### src/rtl/branch_predict_resolve.sv
// ID-stage branch resolution with forwarding/load-use stall, plus a tagless BHT/BTB
// feeding IF. Optional statistics counters are built when BRANCH_STATS_EN is defined.
module branch_predict_resolve #(
  parameter int XLEN  = 32,
  parameter int DEPTH = 64
) (
  input  logic            clk,
  input  logic            rst_n,
  input  logic [31:0]     if_pc,
  output logic            if_pred_taken,
  output logic [31:0]     if_pred_target,
  input  logic            id_valid,
  input  logic [31:0]     id_instr,
  input  logic [31:0]     id_pc,
  input  logic            id_pred_taken,
  input  logic [XLEN-1:0] rs_data,
  input  logic [XLEN-1:0] rt_data,
  input  logic [4:0]      id_ex_dest,
  input  logic [4:0]      ex_mem_dest,
  input  logic [4:0]      mem_wb_dest,
  input  logic            id_ex_wen,
  input  logic            ex_mem_wen,
  input  logic            mem_wb_wen,
  input  logic            id_ex_load,
  input  logic            ex_mem_load,
  input  logic [XLEN-1:0] id_ex_data,
  input  logic [XLEN-1:0] ex_mem_data,
  input  logic [XLEN-1:0] mem_wb_data,
  output logic            stall,
  output logic            is_branch,
  output logic            branch_taken,
  output logic [31:0]     branch_addr,
  output logic            redirect,
  output logic [31:0]     redirect_pc,
  output logic [31:0]     stat_branches,
  output logic [31:0]     stat_mispredicts
);

  localparam int IW = $clog2(DEPTH);

  localparam logic [5:0] OP_REGIMM = 6'b000001;
  localparam logic [5:0] OP_BEQ    = 6'b000100;
  localparam logic [5:0] OP_BNE    = 6'b000101;
  localparam logic [5:0] OP_BLEZ   = 6'b000110;
  localparam logic [5:0] OP_BGTZ   = 6'b000111;

  logic [5:0]      opcode;
  logic [4:0]      rs_idx;
  logic [4:0]      rt_idx;
  logic [15:0]     imm;
  logic            uses_rt;
  logic            cond;
  logic            resolve;
  logic [XLEN-1:0] rs_val;
  logic [XLEN-1:0] rt_val;
  logic [31:0]     pc_plus4;

  logic            tbl_valid [DEPTH];
  logic [1:0]      tbl_ctr   [DEPTH];
  logic [29:0]     tbl_tgt   [DEPTH];
  logic [IW-1:0]   if_idx;
  logic [IW-1:0]   id_idx;
  logic [1:0]      cur_ctr;
  logic [1:0]      next_ctr;

  assign opcode = id_instr[31:26];
  assign rs_idx = id_instr[25:21];
  assign rt_idx = id_instr[20:16];
  assign imm    = id_instr[15:0];

  function automatic logic hit(input logic wen, input logic [4:0] dest, input logic [4:0] src);
    return wen && (dest != 5'd0) && (dest == src);
  endfunction

  always_comb begin
    is_branch = 1'b0;
    uses_rt   = 1'b0;
    unique case (opcode)
      OP_BEQ, OP_BNE: begin
        is_branch = 1'b1;
        uses_rt   = 1'b1;
      end
      OP_BLEZ, OP_BGTZ: is_branch = 1'b1;
      OP_REGIMM:        is_branch = (rt_idx == 5'd0) || (rt_idx == 5'd1);
      default:          is_branch = 1'b0;
    endcase
  end

  // Youngest in-flight producer wins; register 0 is hardwired to zero.
  always_comb begin
    rs_val = rs_data;
    if (rs_idx == 5'd0)                           rs_val = '0;
    else if (hit(id_ex_wen, id_ex_dest, rs_idx))   rs_val = id_ex_data;
    else if (hit(ex_mem_wen, ex_mem_dest, rs_idx)) rs_val = ex_mem_data;
    else if (hit(mem_wb_wen, mem_wb_dest, rs_idx)) rs_val = mem_wb_data;
  end

  always_comb begin
    rt_val = rt_data;
    if (rt_idx == 5'd0)                           rt_val = '0;
    else if (hit(id_ex_wen, id_ex_dest, rt_idx))   rt_val = id_ex_data;
    else if (hit(ex_mem_wen, ex_mem_dest, rt_idx)) rt_val = ex_mem_data;
    else if (hit(mem_wb_wen, mem_wb_dest, rt_idx)) rt_val = mem_wb_data;
  end

  always_comb begin
    stall = 1'b0;
    if (id_valid && is_branch) begin
      stall = (hit(id_ex_wen, id_ex_dest, rs_idx) && id_ex_load)
           || (hit(ex_mem_wen, ex_mem_dest, rs_idx) && ex_mem_load)
           || (uses_rt && hit(id_ex_wen, id_ex_dest, rt_idx) && id_ex_load)
           || (uses_rt && hit(ex_mem_wen, ex_mem_dest, rt_idx) && ex_mem_load);
    end
  end

  always_comb begin
    cond = 1'b0;
    unique case (opcode)
      OP_BEQ:    cond = (rs_val == rt_val);
      OP_BNE:    cond = (rs_val != rt_val);
      OP_BLEZ:   cond = rs_val[XLEN-1] || (rs_val == '0);
      OP_BGTZ:   cond = !rs_val[XLEN-1] && (rs_val != '0);
      OP_REGIMM: cond = (rt_idx == 5'd0) ? rs_val[XLEN-1] : !rs_val[XLEN-1];
      default:   cond = 1'b0;
    endcase
  end

  assign resolve      = id_valid && !stall;
  assign branch_taken = resolve && is_branch && cond;
  assign pc_plus4     = id_pc + 32'd4;
  assign branch_addr  = pc_plus4 + {{14{imm[15]}}, imm, 2'b00};
  // A non-branch predicted taken must be pulled back onto the sequential path.
  assign redirect     = resolve && (is_branch ? (cond != id_pred_taken) : id_pred_taken);
  assign redirect_pc  = branch_taken ? branch_addr : pc_plus4;

  assign if_idx         = if_pc[IW+1:2];
  assign id_idx         = id_pc[IW+1:2];
  assign if_pred_taken  = tbl_valid[if_idx] && tbl_ctr[if_idx][1];
  assign if_pred_target = {tbl_tgt[if_idx], 2'b00};

  assign cur_ctr = tbl_ctr[id_idx];

  always_comb begin
    next_ctr = cur_ctr;
    if (cond && cur_ctr != 2'b11)       next_ctr = cur_ctr + 2'd1;
    else if (!cond && cur_ctr != 2'b00) next_ctr = cur_ctr - 2'd1;
  end

  always_ff @(posedge clk or negedge rst_n) begin
    if (!rst_n) begin
      for (int i = 0; i < DEPTH; i++) begin
        tbl_valid[i] <= 1'b0;
        tbl_ctr[i]   <= 2'b01;
        tbl_tgt[i]   <= '0;
      end
    end else if (resolve && is_branch) begin
      tbl_valid[id_idx] <= 1'b1;
      tbl_ctr[id_idx]   <= next_ctr;
      tbl_tgt[id_idx]   <= branch_addr[31:2];
    end else if (resolve && id_pred_taken) begin
      tbl_valid[id_idx] <= 1'b0;
    end
  end

`ifdef BRANCH_STATS_EN
  always_ff @(posedge clk or negedge rst_n) begin
    if (!rst_n) begin
      stat_branches    <= '0;
      stat_mispredicts <= '0;
    end else begin
      if (resolve && is_branch && stat_branches != 32'hFFFF_FFFF)
        stat_branches <= stat_branches + 32'd1;
      if (redirect && stat_mispredicts != 32'hFFFF_FFFF)
        stat_mispredicts <= stat_mispredicts + 32'd1;
    end
  end
`else
  assign stat_branches    = '0;
  assign stat_mispredicts = '0;
`endif

endmodule

### config.mk
export PLATFORM = ihp-sg13g2
export DESIGN_NAME = branch_predict_resolve
export DESIGN_NICKNAME = d
export VERILOG_FILES = /design/src/rtl/branch_predict_resolve.sv
export SDC_FILE = /design/constraint.sdc
export NUM_CORES = 2
export LEC_CHECK = 0
export ABC_AREA = 0
export BUFFER_PORTS_ARGS = -buffer_cell sg13g2_buf_2
export CAP_MARGIN = 20
export CORE_ASPECT_RATIO = 1.75
export CORE_UTILIZATION = 45
export DETAILED_ROUTE_END_ITERATION = 8
export PLACE_DENSITY = 0.67
export SLEW_MARGIN = 10
export SYNTH_ARGS = -nofsm -noshare
export SYNTH_HDL_FRONTEND = slang
export SYNTH_SLANG_ARGS = --single-unit
export TNS_END_PERCENT = 30
### constraint.sdc
create_clock -name clk -period 3.8 [get_ports clk]
set_clock_uncertainty 0.15 [all_clocks]
set_input_delay 0.19 -clock clk [delete_from_list [all_inputs] [get_ports clk]]
set_output_delay 0.19 -clock clk [all_outputs]
set_load 0.005 [all_outputs]
# --- Word-level counts from Yosys, hierarchy flattened ---
# Index checks and enable logic that the tools add are counted.
# Widths: inputs -> output; s select.
word_totals:
  register_bits: 2112
  in_bits: 280
  out_inout_bits: 165
  elab_cells: 304
classes:
  add_sub_neg: 4
  order_cmp: 3
  n_eq_ne: 16
  mux: 39
  bitwise_logic: 5
  reduce_logical: 45
op_table:
  columns: ["cell", "count"]
  rows:
  - ["$bwmux 1920", 1]
  - ["$mux 32", 9]
  - ["$bmux 30 s6", 1]
  - ["$demux 30 s6", 1]
  - ["$bwmux 128", 1]
  - ["$mux 64", 2]
  - ["$mux 30", 3]
  - ["$and 64x64->64", 1]
  - ["$not 64->64", 1]
  - ["$or 64x64->64", 1]
  - ["$add 32x3->32 const B", 1]
  - ["$add 32x32->32", 1]
  - ["$eq 32x32->1", 1]
  - ["$logic_not 32->1", 1]
  - ["$ne 32x32->1", 1]
  - ["$reduce_bool 32->1", 1]
  - ["$eq 5x5->1", 6]
  - ["$logic_and 1x1->1", 26]
  - ["$bmux 2 s6", 2]
  - ["$eq 6x3->1 const B", 4]
  - ["$reduce_bool 5->1", 3]
  - ["$ge 7x7->1 const B", 2]
  - ["$mux 2", 7]
  - ["$not 6->7", 2]
  - ["other kinds (19)", 33]

# --- Logic depth before layout (Yosys ltp) ---
depth:
  word_depth: 15
  depth_mapped: 24
  depth_no_buf: 14

# --- Least setup slack after synthesis ---
# No wires, ideal clock.
synth_timing:
  path_kind: "input -> output"
  startpoint: "input id_instr[22]"
  endpoint: "output redirect_pc[14]"
  arrival_ns: 2.549
  required_time_ns: 3.460
  slack_ns: 0.911
  cell_stages: 22
  n_path_buf: 8
  cell_sequence: "buf_8 -> or2_1 -> a221oi_1 -> buf_8 -> nand2_2 -> buf_8 -> buf_16 -> buf_16 -> a221oi_1 -> o21ai_1 -> a221oi_1 -> a221oi_1 -> nor4_1 -> nand4_1 -> or4_1 -> nand4_1 -> buf_4 -> nand2_2 -> buf_16 -> inv_16 -> buf_16 -> mux2_1"
synth_via:
  elab_chain_len: 12
  word_cells_on_any_way: 31
  classes_between: "eq/ne: 5; mux: 8; reduce/logical: 18"
synth_rtl:
  columns: ["element", "line_no", "source"]
  rows:
  - ["from (decl)", "13", "input logic [31:0] id_instr,"]
  - ["branches (longest 10 deep; another with $mux 32)", null, null]
  - ["$logic_and 1x1->1 *", "129", "assign branch_taken = resolve && is_branch && cond;"]
  - ["named net branch_taken", "31", "output logic branch_taken,"]
  - ["$mux 32 *", "134", "assign redirect_pc = branch_taken ? branch_addr : pc_plus4;"]
  - ["to (decl)", "34", "output logic [31:0] redirect_pc,"]
# Mark *: on every way through the listed nets, which the timed path passes.

# --- Worst setup path after layout ---
layout_timing:
  startpoint: "input id_instr[22]"
  endpoint: "output redirect_pc[27]"
layout_via:
  elab_chain_len: 12
  word_cells_on_any_way: 31
  classes_between: "eq/ne: 5; mux: 8; reduce/logical: 18"
layout_rtl:
  columns: ["element", "line_no"]
  rows:
  - ["branches (longest 10 deep; another with $mux 32)", null]
  - ["$logic_and 1x1->1 *", "129"]
  - ["$mux 32 *", "134"]
# Mark *: on every way between the ends.

==> results by group <==
Power and ir drop
  – P_sw: 9.58 mW
  – Switching share of power: 0.169
  – Worst VDD drop: 9.92 mV
  – Power per cell area: 260 mW/mm^2
  – Pint: 47.2 mW
  – Combinational power share: 0.067
  – Leak: 14500 nW
  – Clock power share: 0.391
  – Flop pwr share: 0.542

STA
  – RSZ-0062 raised after global routing: yes
  – Hold Fails Final Rpt: 0
  – Final min period: 3.63 ns
  – Max-fanout violation count: 3
  – Final period util: 0.954
  – Worst slew margin relative to its limit: 0.737
  – Setup violators final: 0
  – Min setup slack post-route: 0.174 ns
  – FMAX: 276 MHz
  – Least-Margin Pin Slew: 0.661 ns
  – Max Slew Vio Count: 0
  – Setup TNS: 0 ns

Synth
  – Synth top area share: 0.538
  – Ranking of synthesized cells by area: dfrbpq_1 (54%), mux4_1 (13%), o21ai_1 (8.5%), nand2_1 (7.2%), mux2_1 (4.9%)
  – Synth Instances: 9444
  – Yosys reg bits: 2112
  – Yosys cell types: 41
  – Post-Syn Area: 0.192 mm^2
  – Syn_area_per_cell: 20.4 um^2
  – Post-synth top area cell: dfrbpq_1
  – Register area share after synthesis: 0.538
  – Synth warnings: 1

Floorplan
  – Row count: 228
  – Ports: 445
  – Initial Util: 0.452
  – Tapcell Cnt: 0
  – Die area: 0.476 mm^2
  – Die Ht: 900 um
  – Die width: 529 um
  – Area of the core: 0.425 mm^2

Min path
  – Hold Crit Class: reg -> reg
  – Hold depth: 2
  – Hold wc startpoint: tbl_tgt[1441]
  – Worst Hold End: tbl_tgt[1441]

Cells and area
  – Fill cells: 22400
  – Share of layout cells above drive strength 1: 0.107
  – Layout area overhead: 13.5%
  – Finished Layout Cells: 11000
  – Most common cell after layout, fill and taps aside: dfrbpq_1
  – Core Util, Final: 0.513
  – Nets@finish: 11200
  – Commonest non-fill, non-tap cells in the layout: dfrbpq_1 (2112), nand2_1 (1907), o21ai_1 (1797)

Route
  – Vias/cell: 7.70
  – WL/cell: 42.8 um
  – Post-DRT Antenna Nets: 0
  – DRC violations left: 0
  – WL final: 471000 um
  – Vias: 84700
  – Initial drt markers: 7293
  – Drt first pass iters: 5

Placement
  – I/O Buffers: 346
  – Placement Setup Slack: -0.0771 ns
  – Gpl congestion: 0.651
  – Detailed placement HPWL: 373000 um
  – Placed insts: 10500

CTS
  – Worst-path clk slew: 0.02 ns
  – Clock sink count: 2112
  – CTS tree: built
  – Worst-Skew Late Latency: 0.44 ns
  – CTS buffer count: 337
  – Htree depth: 6
  – Max Buffers Root-to-Sink: 4
  – Root Driver: buf_16

Job
  – Max_cap viols: 0

Global routing
  – Total grt overflow: 0
  – Vias in the first global route: 80200
  – Global-route wire length before repair: 672000 um
  – Initial antenna violation count: 12
  – GRT Total Usage: 0.122
  – Largest net degree at the start of global routing: 9

Worst setup path
  – CP required: 3.46 ns
  – Crit end category: output pin
  – Reg-to-reg startpoint: tbl_ctr[22]
  – FF-to-FF setup slack: 1.71 ns
  – Worst r2r path cells: 10
  – Crit path arrival time: 3.29 ns
  – Worst setup path class: in -> out
  – Worst-path maximum fanout: 8
  – CP Launch Type: input pin
  – Reg2reg end: tbl_ctr[42]

Status
  – Outcome: finished with violations
  – Failing checks: fanout limit
-- sequential cells by signal, indices dropped and copies added, names as in the netlist --
signal / flops
tbl_valid: 64
tbl_tgt: 1920
tbl_ctr: 128
-- cell families (layout without fill, tap and decap cells) --
group | count (synthesis) | after routing | synth area share
other | 1 | 82 | 0.0000377
muxes | 1168 | 1168 | 0.177
buffers and inverters | 1373 | 2847 | 0.0666
AOI/OAI and AO/OA | 2103 | 2103 | 0.104
xor gates and xnor gates | 119 | 119 | 0.00898
DFF | 2112 | 2112 | 0.538
and+or+nand+nor | 2568 | 2568 | 0.105
-- how the worst max path moves through the flow --
stage	to	depth (start not counted)	from
2_1_floorplan	redirect_pc[14]	22	id_instr[22]
3_3_place_gp	redirect_pc[27]	21	id_instr[22]
3_5_place_dp	redirect_pc[27]	21	id_instr[22]
4_1_cts	branch_addr[25]	18	id_pc[7]
5_1_grt	branch_addr[29]	19	id_pc[7]
6_report	redirect_pc[27]	20	id_instr[22]
-- routing by layer --
layer   vias to the layer above  GRT usage  wire length [um]
Metal5                        -          0               105
Metal4                       14     0.0127             40200
Metal3                     4071      0.160            175000
Metal2                    42100      0.333            255000
Metal1                    38500          -                 -
-- worst max-delay path, stage by stage --
cell and delay [ns]:
buf_2 0.11, or2_1 0.13, a221oi_1 0.23, buf_1 0.16, buf_1 0.19, a22oi_1 0.14
a221oi_1 0.24, nor2_1 0.11, nor4_1 0.17, a221oi_1 0.15, nor4_2 0.21, nand4_1 0.17
o21ai_1 0.16, nand4_1 0.18, buf_1 0.13, buf_1 0.11, buf_2 0.15, and3_2 0.12
a21oi_2 0.09, buf_2 0.12
-- final cells by class --
| cell class | count | area (um^2) | share of cell area |
|---|---|---|---|
| tie | 66 | 479 | 0.00219 |
| inverter | 135 | 767 | 0.00352 |
| timing repair buffer | 2319 | 19600 | 0.0899 |
| sequential | 2112 | 103000 | 0.474 |
| multi-input combinational | 5958 | 76100 | 0.348 |
| clock buffer | 393 | 17800 | 0.0817 |
| antenna | 16 | 87.1 | 0.000399 |
-- power groups by stage --
stage                     combinational [mW]  clock, mW  sequential (mW)
final                                   3.82       22.2             30.8
after global routing                    4.09       22.9             30.8
after CTS                               3.79       22.1             30.8
after detailed placement                3.76          0             31.0
after global placement                  3.69          0             31.0
after floorplan                         2.37          0             31.0
-- cell usage after synthesis, drive strengths merged --
cell,instances
dfrbpq,2112
nand2,1914
o21ai,1797
buf,1238
mux4,647
mux2,521
nor2,191
inv,135
a221oi,95
nand3,84
xnor2,84
a22oi,83
nor4,81
a21oi,72
and2,65
a21o,56
nor3,51
or2,37
xor2,35
nand4,28
nor2b,24
nand2b,23
and3,21
or4,19
and4,17
nand3b,10
or3,3
tielo,1
-- metrics by stage --
step	total power, mW	hold WS (ns)	area [um^2]
after floorplan	33.3	0.112	193000
after global placement	34.7	0.120	200000
after detailed placement	34.8	0.125	200000
after CTS	56.6	0.0105	218000
after global routing	57.8	0.0120	218000
final	56.8	0.129	218000
-- repair_timing --
action / CTS / global route
setup buffers: 1 / 34
gates resized for setup: 1 / 28
hold endpoints to repair: 18 / 2
hold buffers: 10 / 1
pin swaps: 1 / 35
setup endpoints to repair: 6 / 35
Note: power is estimated with default switching activity, not from simulation.
